[config.mk]
export PLATFORM = ihp-sg13g2
export DESIGN_NAME = acc_dualwb_serializer_flat
export DESIGN_NICKNAME = d
export VERILOG_FILES = /design/src/rtl/acc_dualwb_serializer_if.sv /design/src/rtl/acc_dualwb_serializer.sv /design/src/flat_wrapper.sv
export SDC_FILE = /design/constraint.sdc
export NUM_CORES = 1
export LEC_CHECK = 0
export ABC_CLOCK_PERIOD_IN_PS = 1230
export BUFFER_PORTS_ARGS = -buffer_cell sg13g2_buf_2
export CAP_MARGIN = 20
export CORE_ASPECT_RATIO = 0.8
export CORE_MARGIN = 24
export CORE_UTILIZATION = 49
export DETAILED_ROUTE_END_ITERATION = 10
export GPL_TIMING_DRIVEN = 0
export PLACE_DENSITY = 0.76
export SLEW_MARGIN = 5
export SYNTH_ARGS = -nofsm -noshare
export SYNTH_HDL_FRONTEND = slang
export SYNTH_SLANG_ARGS = --single-unit
[constraint.sdc]
create_clock -name clk_i -period 1.23 [get_ports clk_i]
set_clock_uncertainty 0.2 [all_clocks]
set_input_delay 0 -clock clk_i [delete_from_list [all_inputs] [get_ports clk_i]]
set_output_delay 0 -clock clk_i [all_outputs]
set_load 0.02 [all_outputs]
[src/rtl/acc_dualwb_serializer_if.sv]
// Response-in / writeback-out bundle for the dual-writeback serializer.
// The master drives responses and writeback ready; the slave is the serializer.
interface acc_dualwb_serializer_if #(
  parameter int DataWidth = 32
);
  logic [2*DataWidth-1:0] in_data;
  logic                   in_dualwb;
  logic [DataWidth-1:0]   in_hart_id;
  logic [4:0]             in_rd;
  logic                   in_error;
  logic                   in_valid;
  logic                   in_ready;

  logic [DataWidth-1:0]   out_data;
  logic [DataWidth-1:0]   out_hart_id;
  logic [4:0]             out_rd;
  logic                   out_error;
  logic                   out_last;
  logic                   out_valid;
  logic                   out_ready;
  logic                   busy;

  modport master (
    output in_data, in_dualwb, in_hart_id, in_rd, in_error, in_valid, out_ready,
    input  in_ready, out_data, out_hart_id, out_rd, out_error, out_last, out_valid, busy
  );

  modport slave (
    input  in_data, in_dualwb, in_hart_id, in_rd, in_error, in_valid, out_ready,
    output in_ready, out_data, out_hart_id, out_rd, out_error, out_last, out_valid, busy
  );
endinterface

[src/rtl/acc_dualwb_serializer.sv]
// Buffers accelerator responses and splits dual-writeback responses into
// two single-register writes (rd, then rd+1) for a one-port register file.
module acc_dualwb_serializer #(
  parameter int DataWidth = 32,
  parameter int Depth     = 2
) (
  input logic                    clk_i,
  input logic                    rst_i,
  acc_dualwb_serializer_if.slave bus
);
  localparam int PtrWidth = (Depth > 1) ? $clog2(Depth) : 1;
  localparam int CntWidth = $clog2(Depth + 1);
  localparam logic [PtrWidth-1:0] LastPtr = PtrWidth'(Depth - 1);
  localparam logic [CntWidth-1:0] CntFull = CntWidth'(Depth);

  localparam logic [0:0] STATE_FIRST  = 1'b0;
  localparam logic [0:0] STATE_SECOND = 1'b1;

  typedef struct packed {
    logic [2*DataWidth-1:0] data;
    logic                   dualwb;
    logic [DataWidth-1:0]   hart_id;
    logic [4:0]             rd;
    logic                   error;
  } entry_t;

  entry_t entry_mem [Depth];

  logic [PtrWidth-1:0] wr_ptr_reg, wr_ptr_next;
  logic [PtrWidth-1:0] rd_ptr_reg, rd_ptr_next;
  logic [CntWidth-1:0] cnt_reg, cnt_next;
  logic [0:0]          state_reg, state_next;

  entry_t head;
  entry_t wr_entry;
  logic   full;
  logic   empty;
  logic   push;
  logic   pop;
  logic   out_fire;
  logic   beat_last;
  logic   in_second;

  function automatic logic [PtrWidth-1:0] ptr_inc(input logic [PtrWidth-1:0] ptr);
    return (ptr == LastPtr) ? '0 : ptr + 1'b1;
  endfunction

  assign full      = (cnt_reg == CntFull);
  assign empty     = (cnt_reg == '0);
  assign in_second = (state_reg == STATE_SECOND);

  // Full means no accept, even if the head pops this cycle: in_ready stays
  // a pure function of registered state.
  assign push = bus.in_valid && !full;

  assign head     = entry_mem[rd_ptr_reg];
  assign wr_entry = '{data:    bus.in_data,
                      dualwb:  bus.in_dualwb,
                      hart_id: bus.in_hart_id,
                      rd:      bus.in_rd,
                      error:   bus.in_error};

  // Errored responses always collapse to one beat regardless of dualwb.
  assign beat_last = in_second || !(head.dualwb && !head.error);
  assign out_fire  = !empty && bus.out_ready;
  assign pop       = out_fire && beat_last;

  assign bus.in_ready    = !full;
  assign bus.out_valid   = !empty;
  assign bus.out_last    = !empty && beat_last;
  assign bus.out_data    = in_second ? head.data[2*DataWidth-1:DataWidth]
                                     : head.data[DataWidth-1:0];
  assign bus.out_rd      = in_second ? head.rd + 5'd1 : head.rd;
  assign bus.out_hart_id = head.hart_id;
  assign bus.out_error   = head.error;
  assign bus.busy        = !empty;

  always_comb begin
    wr_ptr_next = wr_ptr_reg;
    rd_ptr_next = rd_ptr_reg;
    cnt_next    = cnt_reg;
    state_next  = state_reg;

    if (push) wr_ptr_next = ptr_inc(wr_ptr_reg);
    if (pop)  rd_ptr_next = ptr_inc(rd_ptr_reg);

    case ({push, pop})
      2'b10:   cnt_next = cnt_reg + 1'b1;
      2'b01:   cnt_next = cnt_reg - 1'b1;
      default: cnt_next = cnt_reg;
    endcase

    if (out_fire) begin
      if (!in_second && !beat_last) state_next = STATE_SECOND;
      else                          state_next = STATE_FIRST;
    end
  end

  always_ff @(posedge clk_i) begin
    if (rst_i) begin
      wr_ptr_reg <= '0;
      rd_ptr_reg <= '0;
      cnt_reg    <= '0;
      state_reg  <= STATE_FIRST;
    end else begin
      wr_ptr_reg <= wr_ptr_next;
      rd_ptr_reg <= rd_ptr_next;
      cnt_reg    <= cnt_next;
      state_reg  <= state_next;
    end
  end

  // Storage is left unreset; the count alone decides which entries are live.
  always_ff @(posedge clk_i) begin
    if (push && !rst_i) entry_mem[wr_ptr_reg] <= wr_entry;
  end
endmodule

[src/flat_wrapper.sv]
// flat-port wrapper written by rule: the top's interface ports become plain ports
module acc_dualwb_serializer_flat 
#(
  parameter int DataWidth = 32,
  parameter int Depth     = 2
)
  (clk_i, rst_i, bus_in_data, bus_in_dualwb, bus_in_hart_id, bus_in_rd, bus_in_error, bus_in_valid, bus_out_ready, bus_in_ready, bus_out_data, bus_out_hart_id, bus_out_rd, bus_out_error, bus_out_last, bus_out_valid, bus_busy);
  acc_dualwb_serializer_if #(.DataWidth(DataWidth)) bus_i ();
  input logic clk_i;
  input logic rst_i;
  input wire logic [$bits(bus_i.in_data)-1:0] bus_in_data;
  input wire logic [$bits(bus_i.in_dualwb)-1:0] bus_in_dualwb;
  input wire logic [$bits(bus_i.in_hart_id)-1:0] bus_in_hart_id;
  input wire logic [$bits(bus_i.in_rd)-1:0] bus_in_rd;
  input wire logic [$bits(bus_i.in_error)-1:0] bus_in_error;
  input wire logic [$bits(bus_i.in_valid)-1:0] bus_in_valid;
  input wire logic [$bits(bus_i.out_ready)-1:0] bus_out_ready;
  output wire logic [$bits(bus_i.in_ready)-1:0] bus_in_ready;
  output wire logic [$bits(bus_i.out_data)-1:0] bus_out_data;
  output wire logic [$bits(bus_i.out_hart_id)-1:0] bus_out_hart_id;
  output wire logic [$bits(bus_i.out_rd)-1:0] bus_out_rd;
  output wire logic [$bits(bus_i.out_error)-1:0] bus_out_error;
  output wire logic [$bits(bus_i.out_last)-1:0] bus_out_last;
  output wire logic [$bits(bus_i.out_valid)-1:0] bus_out_valid;
  output wire logic [$bits(bus_i.busy)-1:0] bus_busy;
  assign bus_i.in_data = bus_in_data;
  assign bus_i.in_dualwb = bus_in_dualwb;
  assign bus_i.in_hart_id = bus_in_hart_id;
  assign bus_i.in_rd = bus_in_rd;
  assign bus_i.in_error = bus_in_error;
  assign bus_i.in_valid = bus_in_valid;
  assign bus_i.out_ready = bus_out_ready;
  assign bus_in_ready = bus_i.in_ready;
  assign bus_out_data = bus_i.out_data;
  assign bus_out_hart_id = bus_i.out_hart_id;
  assign bus_out_rd = bus_i.out_rd;
  assign bus_out_error = bus_i.out_error;
  assign bus_out_last = bus_i.out_last;
  assign bus_out_valid = bus_i.out_valid;
  assign bus_busy = bus_i.busy;
  acc_dualwb_serializer #(.DataWidth(DataWidth), .Depth(Depth)) u_core (.clk_i(clk_i), .rst_i(rst_i), .bus(bus_i));
endmodule
==> out/summary.txt, run 1 <==
Total congestion overflow = 0
Max-fanout violation count = 0
Ys flop type = dfrbpq_1
TritonRoute pass-1 iters = 4
Slew HR = 0.927
Die Area = 0.0564 sq mm
Leak = 823 nW
Worst slew pin tran = 0.183 ns
P per Cell Area = 978 mW/mm^2
Crit path kind = register to output pin
Share of cells above drive strength 1 = 0.279
Via density = 5.25
Worst hold start = bus_in_valid
RePlAce Congestion = 0.539
Die width = 260 microns
Max reg flops = 206
Largest net degree at the start of global routing = 9
Final setup margin = -0.382 ns
Number of global-route vias before repair = 7255
Area leader, netlist = dfrbpq_1
Setup TNS = -60.39 ns
CTS H-tree depth = 2
Reg clk slew, reported paths = 0.03 ns
Yosys reg bits = 212
Syn Inst Count = 598
Hpwl dp = 26600 microns
Clk Latency, worst-skew pair = 0.30 ns
# nets final = 1323
Top cell type's share of synthesized area = 0.592
Placed cell count = 1025
Ys Warns = 1
Bufs on Longest Clock Path = 3
Area Overhead vs Synth = 57.1%
Diodes inserted = 0
Total number of vias = 6390
Non-Filler Instances = 1216
Initial antenna violation count = 0
Post-place setup slack = -1.07 ns
Site Rows = 44
First-pass GRT wire length = 55700 microns
Antenna Violating Nets Remaining = 0
PortBufs = 179
Clk root buf = buf_8
Run status = finished with violations
Crit Reg-Reg Startpoint = u_core.cnt_reg[1]
Most common cell after layout, fill and taps aside = mux2_1
WL/cell = 31.4 microns
Inserted Clock Buffers = 32
Die height = 217 microns
Critical Path Start Type = register
Final period util = 1.31
Setup Viol. Count Final = 281
Hold Vio Cnt, Final = 0
Mapped cell area = 0.0176 sq mm
Tmin final = 1.61 ns
Core area = 0.0351 sq mm
Num Clock Sinks = 212
Failing checks = negative setup slack
Total GRT Usage = 0.0864
WHS = 0.0522 ns
Mean Syn Cell Area = 29.4 sq um
Initial Util = 0.500
Synth top area cells = dfrbpq_1 (59%), mux2_1 (25%), mux4_1 (6.9%)
Power Internal = 21.4 mW
Combinational power share = 0.276
Worst VDD drop = 7750 uV
Top Ports = 181
Distinct cells, synth = 32
Net Switching = 5.59 mW
Worst min-delay path category = input port to register
Commonest cells after routing, fill and taps aside = mux2_1 (240), tiehi (212), dfrbpq_1 (209), buf_2 (165), dlygate4sd3_1 (107)
Total Wirelength = 38200 microns
CP arrival = 1.41 ns
Max Cap Viol = 0
Drt drc = 0
Power share of the sequential group = 0.519
DRT iter0 DRCs = 310
Sequential cell area fraction in the yosys report = 0.592
CTS tree = built
Clock power share = 0.206
Max-slew violation count = 0
CP Max Fanout = 8
Max Fclk = 0.620 GHz
Tap Cells = 0
Crit. End Element = output pin
Switching share of total power = 0.207
RSZ-0062 raised after global routing = yes
Req. time, crit path = 1.03 ns
worst max-delay path, stage by stage, from the launching register on:
cell and delay (ns):
dfrbpq_2 0.20, buf_8 0.08, buf_2 0.09, buf_8 0.08
buf_16 0.07, buf_16 0.08, buf_16 0.07, buf_16 0.08
mux4_1 0.24, buf_2 0.11
worst paths after layout:
kind                                   to  slack, ns  cells past startpoint
setup / recovery         bus_out_data[30]      -0.38                      9
hold / removal    u_core.entry_mem[0][69]       0.05                      7
setup reg to reg  u_core.entry_mem[0][24]      -0.23                     11
hold reg to reg   u_core.entry_mem[0][41]       0.11                      1
synth_stat cells, types with 2 or more instances:
cell type,instances
a21o_1,3
a21oi_1,6
a221oi_1,3
a22oi_1,2
and2_1,2
buf_1,6
buf_16,8
buf_2,10
buf_4,5
buf_8,13
dfrbpq_1,212
inv_1,4
mux2_1,242
mux4_1,32
nand2_1,5
nand2b_1,4
nand3_1,6
nand3b_1,3
nand4_1,7
nor2_1,8
nor2b_1,4
xnor2_1,2
xor2_1,2
routing by layer:
layer	wire, microns	global-route usage	vias up
Metal1	-	-	3436
Metal2	21000	0.211	2876
Metal3	16800	0.141	78
Metal4	393	0.000684	0
Metal5	0	0	-
cell families after synthesis:
family          share of synthesized area
xor+xnor                          0.00331
simple gates                       0.0236
mux                                 0.320
flops                               0.592
compound gates                    0.00950
other cells                      0.000413
buf+inv                            0.0522
metrics by stage:
step           total power [mW]  instance area (sq um)   util
5_1_grt                    27.9                  27600  0.785
4_1_cts                    26.7                  27000  0.769
3_5_place_dp               19.6                  21000  0.597
6_report                   27.0                  27600  0.785
3_3_place_gp               19.3                  20700  0.590
2_1_floorplan              17.6                  19100      -
power by group through the flow:
stage	logic, mW	clock network, mW	registers [mW]
after detailed placement	5.52	0	14.0
after global placement	5.35	0	14.0
after floorplan	3.94	0	13.6
final	7.44	5.55	14.0
after CTS	7.17	5.60	14.0
after global routing	7.90	5.85	14.2
final cells by class:
class / count / area, sq um
Clock inverter: 1 / 10.9
Fill cell: 1135 / 7550
Buffer: 35 / 1200
Tie cell: 212 / 1540
Clock buffer: 33 / 1390
Multi-Input combinational cell: 337 / 6280
Timing Repair Buffer: 380 / 6720
Inverter: 6 / 45.4
Sequential cell: 212 / 10400
timing repair:
item,4_1_cts,5_1_grt
setup buffers,51,17
endpoints found under the setup margin,269,282
gates resized for setup,223,52
cloned,0,0
hold buffers,107,0
pin swaps,11,9
endpoints found under the hold margin,212,0
(Power assumes the default switching activity.)
==> run 2: changes to the inputs <==
--- a/config.mk
+++ b/config.mk
@@ -5,7 +5,7 @@
 export SDC_FILE = /design/constraint.sdc
 export NUM_CORES = 1
 export LEC_CHECK = 0
-export ABC_CLOCK_PERIOD_IN_PS = 1230
+export ABC_AREA = 1
 export BUFFER_PORTS_ARGS = -buffer_cell sg13g2_buf_2
 export CAP_MARGIN = 20
 export CORE_ASPECT_RATIO = 0.8
==> out/summary.txt, run 2 <==
# nets final = 1851 (+40%)
FF+latch area = 0.0104 sq mm (unchanged)
Critical Path Start Type = register
Total congestion overflow = 0 (unchanged)
Antenna Violating Nets Remaining = 0 (unchanged)
Crit path kind = register to output pin
CP arrival = 1.45 ns (+0.04 ns)
Worst slew pin tran = 0.194 ns (+0.0108 ns)
PortBufs = 179 (unchanged)
TritonRoute pass-1 iters = 5 (+1)
Worst min-delay path category = input port to register
Synth top area cells = dfrbpq_1 (57%), nand2_1 (11%), o21ai_1 (10%)
Area Overhead vs Synth = 73.4%
Tot Pwr = 35.3 mW (+31%)
WHS = -0.0338 ns (-0.0860 ns)
Yosys reg bits = 212 (unchanged)
Initial Util = 0.507 (+0.00682)
Max-slew violation count = 0 (unchanged)
Number of cells on the critical path = 9 (unchanged)
Post-place setup slack = -1.03 ns (+0.0421 ns)
Hold Vio Cnt, Final = 3 (+3)
CTS H-tree depth = 2 (unchanged)
Clk root buf = buf_8
Leak = 715 nW (-13%)
DP Area = 0.0217 sq mm (+3.6%)
Commonest cells post-synth = nand2_1 (280), dfrbpq_1 (212), o21ai_1 (209), inv_1 (108), a21oi_1 (64)
Gr busiest metal = Metal2
Commonest cells after routing, fill and taps aside = tiehi (212), o21ai_1 (209), dfrbpq_1 (209), buf_2 (167), nand2_1 (160)
R2R cell count = 12 (+1)
Largest net degree at the start of global routing = 9 (unchanged)
CP Cell Sequence = buf_16, buf_16, buf_1, buf_8, buf_8, buf_8, a21oi_1, a22oi_1, buf_2
P per Cell Area = 1130 mW/mm^2 (+15%)
Most frequent cell after synthesis = nand2_1
GR Layer Usage Metal4 = 0.0137 (+0.0130)
First-pass GRT wire length = 84800 microns (+52%)
Total number of vias = 11.2k (+76%)
GRT Metal2 Usage = 0.330 (+0.118)
Setup TNS = -50.03 ns (+10.36 ns)
Inserted Clock Buffers = 32 (unchanged)
CTS tree = built
Sequential cell area fraction in the yosys report = 0.574 (-0.0171)
Top Ports = 181 (unchanged)
Top cell type's share of synthesized area = 0.574 (-0.0171)
Crit path max-delay cell type = dfrbpq_2
Distinct cells, synth = 28 (-13%)
Diodes inserted = 0 (unchanged)
Core area = 0.0357 sq mm (+1.6%)
Crit. End Element = output pin
Post-Route Utilization = 0.879 (+0.0936)
Die Area = 0.0578 sq mm (+2.4%)
Hold path depth = 6 (-1)
Worst VDD drop = 22300 uV (+190%)
Final setup margin = -0.424 ns (-0.0418 ns)
Site Rows = 44 (unchanged)
Req. time, crit path = 1.03 ns (about the same)
Total GRT Usage = 0.129 (+0.0428)
Reg clk slew, reported paths = 0.03 ns (about the same)
Most common cell after layout, fill and taps aside = tiehi
Bufs on Longest Clock Path = 3 (unchanged)
Tap Cells = 0 (unchanged)
Ys Warns = 1 (unchanged)
Drt drc = 0 (unchanged)
Mean Syn Cell Area = 17.1 sq um (-42%)
Setup Viol. Count Final = 282 (+0.36%)
Initial antenna violation count = 0 (unchanged)
Placed cell count = 1517 (+48%)
Syn Inst Count = 1058 (+77%)
Final period util = 1.34 (+0.0340)
RePlAce Congestion = 0.537 (-0.32%)
Max Cap Viol = 0 (unchanged)
RSZ-0062 raised after global routing = yes
Via density = 6.45 (+23%)
Clk Latency, worst-skew pair = 0.31 ns (about the same)
Max-fanout violation count = 0 (unchanged)
Routing usage on Metal3 = 0.190 (+0.0492)
Ys flop type = dfrbpq_1
Crit-path max cell delay = 0.20 ns (-0.04 ns)
Number of global-route vias before repair = 10.6k (+45%)
Max Fclk = 0.605 GHz (-2.5%)
CP Max Fanout = 8 (unchanged)
Worst Path Buf+Inv = 7 (-1)
Non-Filler Instances = 1744 (+43%)
Mapped cell area = 0.0181 sq mm (+3.0%)
CP delay by family, top = buffers and inverters
Die height = 220 microns (+1.2%)
Fillcell total = 842 (-26%)
Total Wirelength = 67300 microns (+76%)
Max reg flops = 206 (unchanged)
Slew HR = 0.923 (-0.00430)
DRT iter0 DRCs = 1249 (+300%)
Design Area, Final = 0.0314 sq mm (+14%)
Run status = finished with violations
WL/cell = 38.6 microns (+23%)
Area of the multi-input gates = 0.00648 sq mm (+3.2%)
Die width = 263 microns (+1.2%)
Crit-path most repeated cell = buf_8
Share of cells above drive strength 1 = 0.333 (+0.0544)
Tmin final = 1.65 ns (+0.0418 ns)
Num Clock Sinks = 212 (unchanged)
Hpwl dp = 34700 microns (+30%)
Area leader, netlist = dfrbpq_1
Failing checks = negative hold slack, negative setup slack
## run 2: tightest hold or removal path, delay by kind of cell
kind | cells | cell delay, ns
buf+inv | 3 | 0.24
compound gates | 1 | 0.06
simple gates | 2 | 0.12
## run 2: path summary, 6_finish.rpt
check,startpoint,end,slack [ns]
min reg2reg,u_core.entry_mem[1][80],u_core.entry_mem[1][80],0.09
min,rst_i,u_core.entry_mem[0][70],-0.03
max reg2reg,register,u_core.cnt_reg[1],-0.33
max,register,bus_out_data[23],-0.42
## run 2: report_power, final
part / internal [mW] / switching (mW)
clock network: 3.60 / 2.16
registers: 13.6 / 1.59
logic: 7.46 / 6.87
total: 24.7 / 10.6
## run 2: cell type report
| class | instances | area share |
|---|---|---|
| Inverter | 112 | 0.0209 |
| Sequential cell | 212 | 0.331 |
| Tie cell | 212 | 0.0491 |
| Buffer | 58 | 0.0642 |
| Timing Repair Buffer | 457 | 0.283 |
| Clock inverter | 1 | 0.000347 |
| Clock buffer | 33 | 0.0443 |
| Multi-Input combinational cell | 659 | 0.207 |
## run 2: kinds of logic after synthesis
logic type                synth area share
muxes                               0.0331
xor gates and xnor gates           0.00562
and+or+nand+nor                      0.129
buffers and inverters               0.0992
AOI/OAI and AO/OA                    0.158
DFF                                  0.574
other                             0.000401
## run 2: timing repair
action	4_1_cts	5_1_grt
endpoints found under the setup margin	277	282
pin swaps	55	66
cloned	0	0
setup buffers	73	39
hold endpoints to repair	212	8
resized for setup	457	207
hold buffers	105	1
## run 2: layer usage
metal / wire (microns) / part of all wire / vias to the layer above
Metal3: 26200 / 0.39 / 918
Metal5: 226 / 0.0034 / -
Metal1: - / - / 4792
Metal2: 33800 / 0.50 / 5502
Metal4: 7140 / 0.11 / 29
==> run 3: changes to the inputs <==
--- a/config.mk
+++ b/config.mk
@@ -14,6 +14,7 @@
 export DETAILED_ROUTE_END_ITERATION = 10
 export GPL_TIMING_DRIVEN = 0
 export PLACE_DENSITY = 0.76
+export RECOVER_POWER = 25
 export SLEW_MARGIN = 5
 export SYNTH_ARGS = -nofsm -noshare
 export SYNTH_HDL_FRONTEND = slang
==> out/summary.txt, run 3 (synthesis gave the netlist of run 2 again) <==
Tmin final = 1.65 ns (-0.000777 ns)
Diodes inserted = 0 (unchanged)
Crit-path max cell delay = 0.20 ns (about the same)
Drt drc = 0 (unchanged)
CP Cell Sequence = buf_16, buf_16, buf_1, buf_8, buf_8, buf_8, a21oi_1, a22oi_1, buf_2
Setup Viol. Count Final = 282 (unchanged)
Number of global-route vias before repair = 10.6k (unchanged)
Max Fclk = 0.605 GHz (about the same)
Slew HR = 0.924 (about the same)
Tot Pwr = 35.3 mW (about the same)
Tap Cells = 0 (unchanged)
CP arrival = 1.45 ns (about the same)
Crit path max-delay cell type = dfrbpq_2
Crit-path most repeated cell = buf_8
Num Clock Sinks = 212 (unchanged)
R2R cell count = 12 (unchanged)
Reg clk slew, reported paths = 0.03 ns (about the same)
CP Max Fanout = 8 (unchanged)
Hold path depth = 5 (-1)
Failing checks = negative hold slack, negative setup slack
Max-slew violation count = 0 (unchanged)
Die Area = 0.0578 sq mm (unchanged)
CTS tree = built
DRT iter0 DRCs = 1247 (-0.16%)
Largest net degree at the start of global routing = 9 (unchanged)
Gr busiest metal = Metal2
Most common cell after layout, fill and taps aside = tiehi
Top Ports = 181 (unchanged)
Bufs on Longest Clock Path = 3 (unchanged)
WL/cell = 38.6 microns (about the same)
Share of cells above drive strength 1 = 0.333 (-0.000573)
Crit. End Element = output pin
TritonRoute pass-1 iters = 5 (unchanged)
Antenna Violating Nets Remaining = 0 (unchanged)
Clk Latency, worst-skew pair = 0.31 ns (about the same)
Max-fanout violation count = 0 (unchanged)
Post-place setup slack = -1.03 ns (unchanged)
Total Wirelength = 67300 microns (about the same)
Final period util = 1.34 (about the same)
Placed cell count = 1517 (unchanged)
Post-Route Utilization = 0.879 (about the same)
WHS = -0.0423 ns (-0.00846 ns)
Worst R2R End = u_core.cnt_reg[1]
Final setup margin = -0.423 ns (+0.000777 ns)
Die width = 263 microns (unchanged)
Leak = 715 nW (about the same)
RSZ-0062 raised after global routing = yes
First-pass GRT wire length = 84800 microns (unchanged)
Max reg flops = 206 (unchanged)
DP Area = 0.0217 sq mm (unchanged)
Max Cap Viol = 0 (unchanged)
Hpwl dp = 34700 microns (unchanged)
Flop-to-flop setup slack = -0.32 ns (about the same)
Total number of vias = 11.2k (-0.28%)
Die height = 220 microns (unchanged)
Design Area, Final = 0.0314 sq mm (about the same)
Total GRT Usage = 0.129 (unchanged)
CTS H-tree depth = 2 (unchanged)
Clk root buf = buf_8
Total congestion overflow = 0 (unchanged)
Worst VDD drop = 22300 uV (about the same)
Worst Setup EP = bus_out_data[23]
Crit path kind = register to output pin
Via density = 6.43 (-0.28%)
Hold Vio Cnt, Final = 3 (unchanged)
Inserted Clock Buffers = 32 (unchanged)
Setup TNS = -49.94 ns (+0.0865 ns)
Worst slew pin tran = 0.191 ns (-0.00220 ns)
# nets final = 1851 (unchanged)
Core area = 0.0357 sq mm (unchanged)
GR Layer Usage Metal4 = 0.0137 (unchanged)
Worst min-delay path category = input port to register
P per Cell Area = 1130 mW/mm^2 (about the same)
Initial antenna violation count = 0 (unchanged)
Commonest cells after routing, fill and taps aside = tiehi (212), o21ai_1 (209), dfrbpq_1 (209), buf_2 (166), nand2_1 (160)
PortBufs = 179 (unchanged)
Area Overhead vs Synth = 73.4% (about the same)
Run status = finished with violations
Non-Filler Instances = 1744 (unchanged)
Site Rows = 44 (unchanged)
Req. time, crit path = 1.03 ns (about the same)
RePlAce Congestion = 0.537 (unchanged)
Critical Path Start Type = register
Routing usage on Metal3 = 0.190 (unchanged)
Initial Util = 0.507 (unchanged)
GRT Metal2 Usage = 0.330 (unchanged)
==> run 3: cell types whose count changed in the layout (fill, tap and decap cells not counted) <==
| cell | delta |
|---|---|
| buf_1 | +1 |
| buf_2 | -1 |
==> run 3: report_power, final <==
part	internal [mW]	switching (mW)
logic	7.46	6.87
clock network	3.60	2.17
registers	13.6	1.58
==> run 3: worst min path at each step <==
stage	slack [ns]	startpoint	endpoint
after global placement	-0.01	bus_in_hart_id[22]	u_core.entry_mem[1][28]
final	-0.04	bus_in_valid	u_core.wr_ptr_reg
after detailed placement	-0.007	rst_i	u_core.cnt_reg[0]
after global routing	-0.05	rst_i	u_core.entry_mem[0][70]
after CTS	-0.15	bus_in_valid	u_core.wr_ptr_reg
after floorplan	-0.08	bus_in_hart_id[4]	u_core.entry_mem[1][10]
==> run 3: layout make-up <==
cell class                 instances  area [sq um]
buffer                            58          2010
clock buffer                      33          1390
clock inverter                     1          10.9
fill                             843          4330
inverter                         112           655
multi-input combinational        659          6480
sequential                       212         10400
tie                              212          1540
timing repair buffer             457          8880
==> run 3: metal layers <==
metal	routed length, microns	part of all wire	vias up
Metal5	215	0.0032	-
Metal4	7110	0.11	27
Metal3	26100	0.39	919
Metal2	33900	0.50	5473
Metal1	-	-	4790
==> run 3: timing repair <==
action	4_1_cts	5_1_grt
pin swaps	55	66
hold buffers	105	1
setup endpoints to repair	277	282
setup buffers	73	39
hold endpoints to repair	212	8
gates resized for setup	457	207
==> run 3: worst max-delay path, delay by kind of cell, from the launching register on <==
family | cells | cell delay, ns
AO/OA/AOI/OAI | 2 | 0.31
flip-flops | 1 | 0.20
buffers and inverters | 7 | 0.63
